File: config.mk
export PLATFORM = ihp-sg13g2
export DESIGN_NAME = hazard_ctrl
export DESIGN_NICKNAME = d
export VERILOG_FILES = /design/src/rtl/pipe_pkg.sv /design/src/rtl/hazard_perf_cnt.sv /design/src/rtl/hazard_ctrl.sv
export SDC_FILE = /design/constraint.sdc
export NUM_CORES = 1
export LEC_CHECK = 0
export ABC_AREA = 1
export ABC_CLOCK_PERIOD_IN_PS = 800
export BUFFER_PORTS_ARGS = -buffer_cell sg13g2_buf_2
export CAP_MARGIN = 30
export CORE_MARGIN = 20
export CORE_UTILIZATION = 23
export DETAILED_ROUTE_END_ITERATION = 16
export PLACE_DENSITY = 0.51
export RECOVER_POWER = 50
export REMOVE_ABC_BUFFERS = 1
export SLEW_MARGIN = 15
export SYNTH_ARGS = -nofsm -noshare
export SYNTH_HDL_FRONTEND = slang
export SYNTH_SLANG_ARGS = --single-unit
File: constraint.sdc
create_clock -name clk -period 0.8 [get_ports clk]
set_input_delay 0.04 -clock clk [delete_from_list [all_inputs] [get_ports clk]]
set_output_delay 0.04 -clock clk [all_outputs]
set_load 0.01 [all_outputs]
File: src/rtl/pipe_pkg.sv
// ============================================================================
// Package : pipe_pkg
// Purpose : Shared types for the 5-stage pipeline hazard control slice:
//           hazard FSM state encoding, the hardwired-zero register index and
//           the hazard-cause priority encoding used by hazard_ctrl.
// Rev     : 1.0  initial release
// ============================================================================
`default_nettype none

package pipe_pkg;

  // Hazard sequencer states
  typedef enum logic {
    RUN      = 1'b0,
    MDU_WAIT = 1'b1
  } state_t;

  // $zero is hardwired, so a load to it never creates a dependency
  localparam logic [4:0] REG_ZERO = 5'd0;

  // Hazard causes seen in RUN, numerically ordered by priority
  typedef enum logic [1:0] {
    CAUSE_NONE     = 2'd0,
    CAUSE_JUMP     = 2'd1,
    CAUSE_LOAD_USE = 2'd2,
    CAUSE_BRANCH   = 2'd3
  } cause_t;

  // Branch beats load-use beats jump
  function automatic cause_t hazard_cause(input logic br_taken,
                                          input logic load_use,
                                          input logic jump);
    cause_t c;
    c = CAUSE_NONE;
    if (br_taken)      c = CAUSE_BRANCH;
    else if (load_use) c = CAUSE_LOAD_USE;
    else if (jump)     c = CAUSE_JUMP;
    return c;
  endfunction

endpackage

`default_nettype wire

File: src/rtl/hazard_perf_cnt.sv
// ============================================================================
// Module  : hazard_perf_cnt
// Purpose : Pair of saturating event counters for pipeline stall and flush
//           cycles. Each counter increments once per cycle its event input is
//           high and sticks at all-ones.
// Ports   : clk        in   clock, rising edge
//           reset      in   asynchronous active-low reset (clears counters)
//           stall      in   stall event this cycle
//           flush      in   flush event this cycle
//           stall_cnt  out  CNT_W-bit stall-cycle count
//           flush_cnt  out  CNT_W-bit flush-cycle count
// Rev     : 1.0  initial release
// ============================================================================
`default_nettype none

module hazard_perf_cnt #(
  parameter int CNT_W = 32
) (
  input  logic             clk,
  input  logic             reset,
  input  logic             stall,
  input  logic             flush,
  output logic [CNT_W-1:0] stall_cnt,
  output logic [CNT_W-1:0] flush_cnt
);

  always_ff @(posedge clk or negedge reset) begin
    if (!reset) begin
      stall_cnt <= '0;
      flush_cnt <= '0;
    end else begin
      if (stall && (stall_cnt != '1)) stall_cnt <= stall_cnt + 1'b1;
      if (flush && (flush_cnt != '1)) flush_cnt <= flush_cnt + 1'b1;
    end
  end

endmodule

`default_nettype wire

File: src/rtl/hazard_ctrl.sv
// ============================================================================
// Module  : hazard_ctrl
// Purpose : Hazard controller for a 5-stage MIPS pipeline. Detects load-use,
//           taken-branch/jump and multi-cycle MDU hazards and drives the PC,
//           IF/ID and ID/EX enables plus the flush/bubble lines. A two-state
//           FSM (RUN / MDU_WAIT) holds the pipeline while an MDU op is busy,
//           abandoning the wait after MDU_TIMEOUT cycles with a sticky error.
// Config  : HAZARD_PERF_EN - when defined, adds stall_cnt/flush_cnt outputs
//           backed by saturating counters (hazard_perf_cnt).
// Ports   : clk, reset (async active-low), rs_id, rt_id, use_rs_id,
//           use_rt_id, memrd_ex, rt_ex, br_taken_ex, jump_id, mdu_start_ex,
//           mdu_done -> pc_we, ifid_we, ifid_flush, idex_we, idex_null,
//           exmem_null, err_timeout [, stall_cnt, flush_cnt]
// Rev     : 1.0  initial release
// ============================================================================
`default_nettype none

module hazard_ctrl
  import pipe_pkg::*;
#(
  parameter int MDU_TIMEOUT = 64,
  parameter int CNT_W       = 32
) (
  input  logic             clk,
  input  logic             reset,
  input  logic [4:0]       rs_id,
  input  logic [4:0]       rt_id,
  input  logic             use_rs_id,
  input  logic             use_rt_id,
  input  logic             memrd_ex,
  input  logic [4:0]       rt_ex,
  input  logic             br_taken_ex,
  input  logic             jump_id,
  input  logic             mdu_start_ex,
  input  logic             mdu_done,
  output logic             pc_we,
  output logic             ifid_we,
  output logic             ifid_flush,
  output logic             idex_we,
  output logic             idex_null,
  output logic             exmem_null,
  output logic             err_timeout
`ifdef HAZARD_PERF_EN
  ,
  output logic [CNT_W-1:0] stall_cnt,
  output logic [CNT_W-1:0] flush_cnt
`endif
);

  localparam int              TIMER_W    = $clog2(MDU_TIMEOUT + 1);
  localparam logic [TIMER_W-1:0] TIMER_LAST = TIMER_W'(MDU_TIMEOUT - 1);

  state_t             state;
  logic [TIMER_W-1:0] timer;
  logic               load_use;
  cause_t             cause;

  assign load_use = memrd_ex && (rt_ex != REG_ZERO) &&
                    ((use_rs_id && (rs_id == rt_ex)) ||
                     (use_rt_id && (rt_id == rt_ex)));

  assign cause = hazard_cause(br_taken_ex, load_use, jump_id);

  // Sequencer: only state, timer and the sticky error are registered.
  // A taken branch in EX means the MDU op is being killed, so no wait.
  always_ff @(posedge clk or negedge reset) begin
    if (!reset) begin
      state       <= RUN;
      timer       <= '0;
      err_timeout <= 1'b0;
    end else begin
      case (state)
        RUN: begin
          if (mdu_start_ex && !mdu_done && !br_taken_ex) begin
            state <= MDU_WAIT;
            timer <= '0;
          end
        end
        MDU_WAIT: begin
          if (mdu_done) begin
            state <= RUN;
            timer <= '0;
          end else if (timer == TIMER_LAST) begin
            state       <= RUN;
            timer       <= '0;
            err_timeout <= 1'b1;
          end else begin
            timer <= timer + 1'b1;
          end
        end
        default: begin
          state <= RUN;
          timer <= '0;
        end
      endcase
    end
  end

  // Control lines are combinational from state and inputs. Reset is folded
  // in so the pipeline registers see bubbles while reset is held.
  always_comb begin
    pc_we      = 1'b1;
    ifid_we    = 1'b1;
    ifid_flush = 1'b0;
    idex_we    = 1'b1;
    idex_null  = 1'b0;
    exmem_null = 1'b0;
    if (!reset) begin
      pc_we      = 1'b0;
      ifid_we    = 1'b0;
      idex_we    = 1'b0;
      ifid_flush = 1'b1;
      idex_null  = 1'b1;
      exmem_null = 1'b1;
    end else if (state == MDU_WAIT) begin
      // Freeze everything up to EX; EX/MEM gets bubbles until the result lands
      if (!mdu_done) begin
        pc_we      = 1'b0;
        ifid_we    = 1'b0;
        idex_we    = 1'b0;
        exmem_null = 1'b1;
      end
    end else begin
      case (cause)
        CAUSE_BRANCH: begin
          ifid_flush = 1'b1;
          idex_null  = 1'b1;
        end
        CAUSE_LOAD_USE: begin
          // Hold PC and IF/ID; ID/EX takes a bubble, which clears memrd_ex
          pc_we     = 1'b0;
          ifid_we   = 1'b0;
          idex_null = 1'b1;
        end
        CAUSE_JUMP: begin
          ifid_flush = 1'b1;
        end
        default: begin
        end
      endcase
    end
  end

`ifdef HAZARD_PERF_EN
  hazard_perf_cnt #(
    .CNT_W (CNT_W)
  ) u_perf (
    .clk       (clk),
    .reset     (reset),
    .stall     (!pc_we),
    .flush     (ifid_flush),
    .stall_cnt (stall_cnt),
    .flush_cnt (flush_cnt)
  );
`else
  logic unused_cnt_w;
  assign unused_cnt_w = (CNT_W > 0);
`endif

endmodule

`default_nettype wire
==> flow_summary_export.csv, run 1 <==
group,metric,value,unit
status,outcome,"finished with violations",
status,violations,"setup timing",
power,power_frac_seq,51.6,%
setup_path,cp-start-kind,"register",
hold_path,min_path_type,"in -> reg",
synth,synth_area_per_cell,12.5,µm²
die,die_y,112,µm
global_routing,grt_pass1_vias,773,
sta,finalWorstSetupSlack,-0.0155,ns
setup_path,cpPeakStageDelay,0.19,ns
synth,syn-cell-area,1200,µm²
setup_path,cp-end-kind,"register",
power,p_clk_share,16.3,%
global_routing,grt_max_degree,7,
flow_run,drv_cap,0,
placed_design,io_buffers,30,
finish,final_cell_area,1860,µm²
sta,relSlewSlack,93.2,%
synth,ys_ff_latch,9,
drt,drcViolationCount,0,
finish,fin_util,38.1,%
power,p_int,1.09,mW
clock_network,clk_latency,0.16,ns
die,taps,0,
clock_network,numClockSinks,9,
synth,synth_comb_area_leader,"simple AND/OR/NAND/NOR gates",
clock_network,clkTransAtPathRegs,0.04,ns
finish,finalNetCount,168,
die,dieArea,12600,µm²
drt,wl_per_cell,20.9,µm
synth,yosysWarnings,1,
drt,drtIter0Drc,37,
finish,area_growth,55.0,%
setup_path,path_max_fanout,3,
sta,slew_viol_final,0,
synth,netlist.area_leader.share,36.8,%
die,start_util,24.6,%
global_routing,grt_pass1_wl,4690,µm
finish,antenna_cells,0,
sta,fmax,1230,MHz
synth,synth_cells,96,
power,combPwrFrac,32.1,%
synth,synth_cell_types,19,
placed_design,gp_congestion,0.537,
finish,final_cell_mix,"buf_2 (23), nand2_2 (15), buf_1 (14)",
drt,wl,2990,µm
power,total_power,1.45,mW
power,ir_worst_vdd,7.67,mV
clock_network,clockBufferDepth,2,
drt,wl_metal3,1380,µm
sta,hold_viol,0,
sta,post-route-period-util,102,%
setup_path,crit_slowest_cell,"dfrbpq_2",
setup_path,crit_top_cell,"nand2_2",
synth,synth_compound_area_share,9.09,%
clock_network,cts_tree,"done",
sta,final-setup-viol-count,1,
placed_design,placed_area,1530,µm²
finish,final_common_cell,"buf_2",
sta,rsz0062_at_grt,"true",
synth,ys_seq_area_share,36.8,%
synth,yosys-mux-area-fraction,0,%
power,power_density,783,nW/µm²
sta,fin_skew,0.000140,ns
setup_path,worstPathArrival,0.86,ns
drt,postRouteAntennaNets,0,
drt,vias_per_cell,4.98,
drt,routedLengthmetal2,1580,µm
drt,dr_wl_metal4,25,µm
sta,whs,0.108,ns
global_routing,antenna_found_initial,0,
sta,drv_fanout,0,
power,power.leakage,197,nW
global_routing,globalRouteTotalUtil,3.46,%
clock_network,root_buffer,"buf_4",
power,power.switching,365,µW
power,switching_share,25.1,%
synth,synth.area.top_cells,"dfrbpq_1 (37%), nand2_2 (11%), nor2_1 (7.9%), nand2_1 (6.7%), a21oi_1 (6.1%)",
placed_design,dp_hpwl,2440,µm
die,num_rows,18,
drt,vias,712,
die,coreArea,4870,µm²
synth,synth_xor_area_share,6.06,%
setup_path,required,0.84,ns
finish,layout-drive-gt1-share,46.9,%
setup_path,path_class,"reg -> reg",
setup_path,crit_path_cell_trace,"nand2_2 -> nor2_2 -> nand2_2 -> nor2_2 -> nand2_2 -> o21ai_1 -> a21oi_1",
die,io-pin-count,31,
synth,yosys.area_share.simple,39.2,%
die,die_w,112,µm
drt,first_pass_iters,4,
synth,synth.largest_area_cell,"dfrbpq_1",
global_routing,grt-ovfl-total,0,
sta,tightest_slew,0.170,ns
sta,min_period,0.816,ns
clock_network,cts_buffers,3,
clock_network,htreeDepth,1,
## routing by layer
metal   up-vias  track usage [%]  share of wire [%]
Metal1      398                -                  -
Metal2      304             8.35                 53
Metal3       10             5.82                 46
Metal4        0                0               0.84
Metal5        -                0                  0
## path summary, 6_finish.rpt
check                      startpoint  endpoint  slack [ns]  cells past startpoint
max                          timer[0]     state       -0.02                      7
min                          mdu_done     state        0.11                      4
max reg2reg                  timer[0]     state       -0.02                      7
min reg2reg                  timer[5]  timer[5]        0.30                      2
max in group asynchronous       reset     state        0.51                      2
min in group asynchronous       reset  timer[1]        0.24                      2
## critical path, delay by kind of cell (launching register included)
family	cells	cell delay, ns
DFF	1	0.19
and+or+nand+nor	5	0.34
AOI/OAI and AO/OA	2	0.17
## cells in the mapped netlist
| library cell | instances |
|---|---|
| nor2_1 | 13 |
| inv_1 | 12 |
| nand2_2 | 12 |
| nand2_1 | 11 |
| dfrbpq_1 | 9 |
| a21oi_1 | 8 |
| xor2_1 | 5 |
| o21ai_1 | 4 |
| inv_2 | 3 |
| nand3_1 | 3 |
| nor2_2 | 3 |
| nor2b_1 | 3 |
| nand2b_1 | 2 |
| nand4_1 | 2 |
| nor3_1 | 2 |
| buf_1 | 1 |
| inv_4 | 1 |
| nor4_1 | 1 |
| or2_1 | 1 |
## repair_timing
item / CTS / global route
hold buffers: 0 / 0
setup buffers: 3 / 2
resized for setup: 20 / 7
pin swaps: 13 / 8
endpoints found under the setup margin: 8 / 13
## sequential cells by signal, indices dropped and copies added (netlist names)
signal and flops:
err_timeout 1, state 1, timer 7
## layout make-up
cell class              instances  area (µm²)
multi-input cells              70         697
clock buffers                   3        43.5
fillers                       337        3010
repair buffers                 44         562
clock inverters                 1        5.44
inverters                      16         103
flip-flops and latches          9         445
## power groups by stage
stage | registers (mW) | logic (mW) | clock network (mW)
finish | 0.750 | 0.466 | 0.237
global route | 0.754 | 0.528 | 0.268
CTS | 0.742 | 0.452 | 0.246
detailed placement | 0.750 | 0.384 | 0
global placement | 0.745 | 0.383 | 0
floorplan | 0.754 | 0.198 | 0
## per-stage QoR
step / cells / setup WS, ns / setup TNS (ns)
after global placement: 134 / -0.0267 / -0.0708
after floorplan: 95 / 0.0351 / 0
after detailed placement: 134 / -0.0613 / -0.191
after CTS: 141 / -0.0104 / -0.0259
final: 143 / -0.0155 / -0.0155
after global routing: 143 / -0.0817 / -0.437
## kinds of logic (layout without fill, tap and decap cells)
| family | Yosys count | after routing |
|---|---|---|
| compound gates | 12 | 12 |
| xor+xnor | 5 | 5 |
| buf+inv | 17 | 64 |
| simple gates | 53 | 53 |
| flops | 9 | 9 |
(Power assumes the default switching activity.)
==> run 2, diff against run 1 <==
Settings changed: ABC_CLOCK_PERIOD_IN_PS 800 to 900, PLACE_DENSITY 0.51 to 0.49.
Clock period 0.8 ns to 0.9 ns, I/O delays scaled along.
==> flow_summary_export.csv, run 2 (synthesized netlist as in run 1, its figures left out) <==
group,metric,value,unit
clock_network,clkTransAtPathRegs,0.04,ns
setup_path,path_max_fanout,3,
hold_path,min_path_type,"in -> reg",
power,power_density,775,nW/µm²
finish,fill_cells,354,
clock_network,holdBufCountCts,0,
drt,drcViolationCount,0,
drt,vias,677,
sta,hold_viol,0,
global_routing,grt-ovfl-total,0,
sta,slew_viol_final,0,
finish,final_common_cell,"buf_2",
drt,postRouteAntennaNets,0,
setup_path,crit_slowest_cell,"dfrbpq_2",
finish,reg.largest.list,"timer: 7 flops, err_timeout: 1 flops, state: 1 flops",
die,die_w,112,µm
setup_path,crit_top_cell,"nand2_2",
global_routing,globalRouteTotalUtil,3.05,%
sta,drv_fanout,0,
status,outcome,"complete, no violations",
drt,first_pass_iters,4,
placed_design,io_buffers,30,
die,io-pin-count,31,
die,die_y,112,µm
setup_path,worstPathArrival,0.89,ns
sta,fin_skew,0.000162,ns
finish,final_cell_mix,"buf_2 (28), nor2_1 (13), inv_1 (12), nand2_2 (12), nand2_1 (11)",
drt,vias_per_cell,5.01,
finish,area_growth,30.6,%
die,start_util,24.6,%
drt,dr_wl_metal4,7,µm
drt,wl,2650,µm
clock_network,cts_buffers,3,
finish,antenna_cells,0,
global_routing,antenna_found_initial,0,
clock_network,clk_latency,0.17,ns
drt,drtIter0Drc,24,
power,p_clk_share,18.0,%
placed_design,dp_hpwl,2320,µm
drt,wl_metal3,1280,µm
power,switching_share,25.5,%
finish,fin_cells,135,
clock_network,root_buffer,"buf_4",
setup_path,cpPeakStageDelay,0.20,ns
drt,routedLengthmetal2,1360,µm
sta,totalNegativeSetupSlack,0,ns
global_routing,grt_pass1_vias,704,
sta,tightest_slew,0.176,ns
setup_path,required,0.95,ns
setup_path,path_class,"reg -> reg",
power,power.switching,308,µW
finish,layout-drive-gt1-share,40.0,%
finish,regMostFlops,"timer",
die,taps,0,
setup_path,cp-end-kind,"register",
drt,wl_per_cell,19.6,µm
die,dieArea,12600,µm²
sta,whs,0.106,ns
setup_path,cp-start-kind,"register",
setup_path,crit_path_cell_trace,"nand2_2 -> nor2_2 -> nand2_2 -> nor2_2 -> nand2_2 -> o21ai_1 -> a21oi_1",
global_routing,grt_pass1_wl,4180,µm
power,power.leakage,208,nW
power,ir_worst_vdd,11.1,mV
sta,final-setup-viol-count,0,
clock_network,clockBufferDepth,2,
sta,rsz0062_at_grt,"true",
die,num_rows,18,
power,power_frac_seq,55.3,%
power,combPwrFrac,26.6,%
finish,multiInputGateArea,659,µm²
clock_network,numClockSinks,9,
clock_network,htreeDepth,1,
finish,register_area,445,µm²
finish,largest_reg_flops,7,
flow_run,drv_cap,0,
power,p_int,903,µW
clock_network,cts_tree,"done",
finish,finalNetCount,160,
die,coreArea,4870,µm²
sta,min_period,0.836,ns
drt,top_layer,"Metal4",
global_routing,grt_max_degree,8,
sta,relSlewSlack,93.0,%
sta,fmax,1200,MHz
placed_design,dpl.cell_count,127,
placed_design,gp_congestion,0.510,
sta,post-route-period-util,92.9,%
run 2: changes by cell type in the layout (fill, tap and decap cells not counted), moves of 4 or more:
cell,before,now
buf_2,23,28
buf_1,14,8
nor2_1,9,13
nor2_2,7,3
buf_16,4,0
run 2: cell type report:
cell class,instances,area share [%]
inverters,16,6.38
multi-input cells,70,42.1
repair buffers,36,20.0
flip-flops and latches,9,28.4
clock inverters,1,0.348
clock buffers,3,2.78
run 2: path summary, 6_finish.rpt:
kind,startpoint,endpoint,slack [ns],depth (start not counted)
min in group asynchronous,reset,timer[5],0.18,1
hold reg to reg,timer[6],timer[6],0.29,1
max in group asynchronous,reset,timer[2],0.48,2
setup / recovery,timer[0],state,0.06,7
setup reg to reg,timer[0],state,0.06,7
hold / removal,mdu_done,state,0.11,4
run 2: timing repair:
action	CTS	global route
setup buffers	1	3
pin swaps	1	3
endpoints found under the setup margin	2	4
gates resized for setup	0	4
run 2: metrics by stage:
| step | utilization (%) | power (mW) | setup WS, ns | cell area (µm²) |
|---|---|---|---|---|
| after detailed placement | 30.4 | 0.979 | 0.0530 | 1480 |
| after floorplan | - | 0.846 | 0.135 | 1190 |
| final | 32.1 | 1.21 | 0.0640 | 1560 |
| after CTS | 31.5 | 1.20 | 0.0331 | 1530 |
| after global placement | 30.4 | 0.973 | 0.0547 | 1480 |
| after global routing | 32.1 | 1.28 | -0.0105 | 1560 |
run 2: layer usage:
| metal | track usage [%] | vias to the layer above |
|---|---|---|
| Metal5 | 0 | - |
| Metal2 | 7.53 | 291 |
| Metal4 | 0 | 0 |
| Metal1 | - | 382 |
| Metal3 | 4.98 | 4 |
run 2: critical path: cells and delay by family (launching register included):
kind	cells	cell delay (ns)
and+or+nand+nor	5	0.36
DFF	1	0.20
AOI/OAI and AO/OA	2	0.17
run 2: power groups by stage:
stage               Combinational, mW  Clock [mW]  Sequential [mW]
floorplan                       0.176           0            0.670
global placement                0.304           0            0.669
detailed placement              0.310           0            0.669
CTS                             0.318       0.223            0.663
global route                    0.369       0.240            0.673
finish                          0.323       0.218            0.671
==> run 3, diff against run 2 <==
Settings changed: CELL_PAD_IN_SITES_DETAIL_PLACEMENT from default to 0, CELL_PAD_IN_SITES_GLOBAL_PLACEMENT from default to 1, CTS_CLUSTER_DIAMETER from default to 60, PLACE_DENSITY 0.49 to 0.62.
==> flow_summary_export.csv, run 3 (synthesized netlist as in run 1, its figures left out) <==
group,metric,value,unit
status,outcome,"complete, no violations",
drt,vias_per_cell,4.98,
die,dieArea,12600,µm²
placed_design,gp_congestion,0.546,
sta,min_period,0.847,ns
placed_design,dp_hpwl,2320,µm
finish,largest_reg_flops,7,
die,start_util,24.6,%
drt,drtIter0Drc,16,
global_routing,grt_pass1_vias,695,
setup_path,cpPeakStageDelay,0.18,ns
placed_design,pre_cts_slack,0.0580,ns
die,num_rows,18,
placed_design,placed_area,1480,µm²
finish,final_cell_area,1650,µm²
finish,final_cell_mix,"buf_2 (24), nand2_2 (14), inv_1 (13)",
setup_path,required,0.85,ns
flow_run,drv_cap,0,
clock_network,clockBufferDepth,2,
die,coreArea,4870,µm²
clock_network,clk_latency,0.16,ns
sta,tightest_slew,0.167,ns
drt,wl,2730,µm
clock_network,holdBufCountCts,0,
setup_path,crit_slowest_cell,"dfrbpq_1",
sta,relSlewSlack,93.3,%
drt,postRouteAntennaNets,0,
sta,fmax,1180,MHz
drt,first_pass_iters,4,
finish,register_area,445,µm²
global_routing,grt-ovfl-total,0,
hold_path,min_path_type,"in -> async",
sta,finalWorstSetupSlack,0.0534,ns
clock_network,numClockSinks,9,
global_routing,grt_pass1_wl,4080,µm
sta,post-route-period-util,94.1,%
global_routing,globalRouteTotalUtil,3.01,%
sta,slew_viol_final,0,
finish,reg.largest.list,"timer: 7 flops, err_timeout: 1 flops, state: 1 flops",
clock_network,cts_buffers,3,
finish,regMostFlops,"timer",
placed_design,io_buffers,30,
setup_path,path_class,"reg -> out",
sta,totalNegativeSetupSlack,0,ns
power,power_density,755,nW/µm²
sta,drv_fanout,0,
finish,layout-drive-gt1-share,43.7,%
drt,vias,672,
clock_network,clkTransAtPathRegs,0.04,ns
sta,fin_skew,0.000667,ns
setup_path,worstPathArrival,0.80,ns
sta,final-setup-viol-count,0,
finish,fin_cells,135,
global_routing,grt_max_degree,8,
finish,antenna_cells,0,
clock_network,htreeDepth,1,
finish,finalNetCount,160,
power,power.leakage,206,nW
power,ir_worst_vdd,3.20,mV
drt,drcViolationCount,0,
global_routing,antenna_found_initial,0,
sta,hold_viol,0,
placed_design,dpl.cell_count,128,
finish,multiInputGateArea,673,µm²
finish,area_growth,37.7,%
setup_path,cp-start-kind,"register",
setup_path,crit_path_cell_trace,"inv_1 -> nor2_2 -> nor2_1 -> inv_1 -> nor2_1 -> buf_2",
clock_network,cts_tree,"done",
die,die_w,112,µm
die,die_y,112,µm
die,io-pin-count,31,
drt,wl_per_cell,20.2,µm
finish,fill_cells,348,
setup_path,cp-end-kind,"output pin",
clock_network,root_buffer,"buf_4",
setup_path,path_max_fanout,3,
finish,final_common_cell,"buf_2",
die,taps,0,
==> run 3: critical path, delay by kind of cell (launching register included) <==
kind | cells | cell delay, ns
DFF | 1 | 0.18
and+or+nand+nor | 3 | 0.23
buffers and inverters | 3 | 0.24
==> run 3: where the power goes <==
group          internal [mW]  switching (mW)
clock                  0.125          0.0855
combinational          0.164           0.196
sequential             0.644          0.0288
total                  0.934           0.311
==> run 3: per-layer routing <==
| layer | wire [µm] | up-vias | part of all wire (%) | track usage [%] |
|---|---|---|---|---|
| Metal1 | - | 382 | - | - |
| Metal2 | 1490 | 286 | 55 | 7.22 |
| Metal3 | 1230 | 4 | 45 | 5.07 |
| Metal4 | 5 | 0 | 0.18 | 0 |
| Metal5 | 0 | - | 0 | 0 |
==> run 3: final cells by class <==
type	count	area share, %
clock buffers	3	2.64
clock inverters	1	0.330
inverters	16	5.94
multi-input cells	70	40.8
flip-flops and latches	9	27.0
repair buffers	36	23.3
==> run 3: final timing paths <==
check | endpoint | slack, ns | cells past startpoint | startpoint
max | ifid_we | 0.05 | 6 | state
min reg2reg | timer[6] | 0.30 | 1 | timer[6]
max in group asynchronous | timer[3] | 0.55 | 2 | reset
min | timer[6] | 0.11 | 1 | reset
min in group clk | state | 0.12 | 4 | mdu_done
max reg2reg | state | 0.09 | 7 | timer[0]
==> run 3: stage by stage <==
stage	utilization (%)	hold WS (ns)	power [mW]
6_report	33.9	0.109	1.24
2_1_floorplan	-	0.121	0.846
3_5_place_dp	30.5	0.284	0.986
4_1_cts	31.5	0.109	1.20
5_1_grt	33.9	0.111	1.31
3_3_place_gp	30.5	0.279	0.980
==> run 3: repair_timing <==
item,in CTS,in global routing
setup endpoints to repair,0,6
gates resized for setup,0,13
setup buffers,0,3
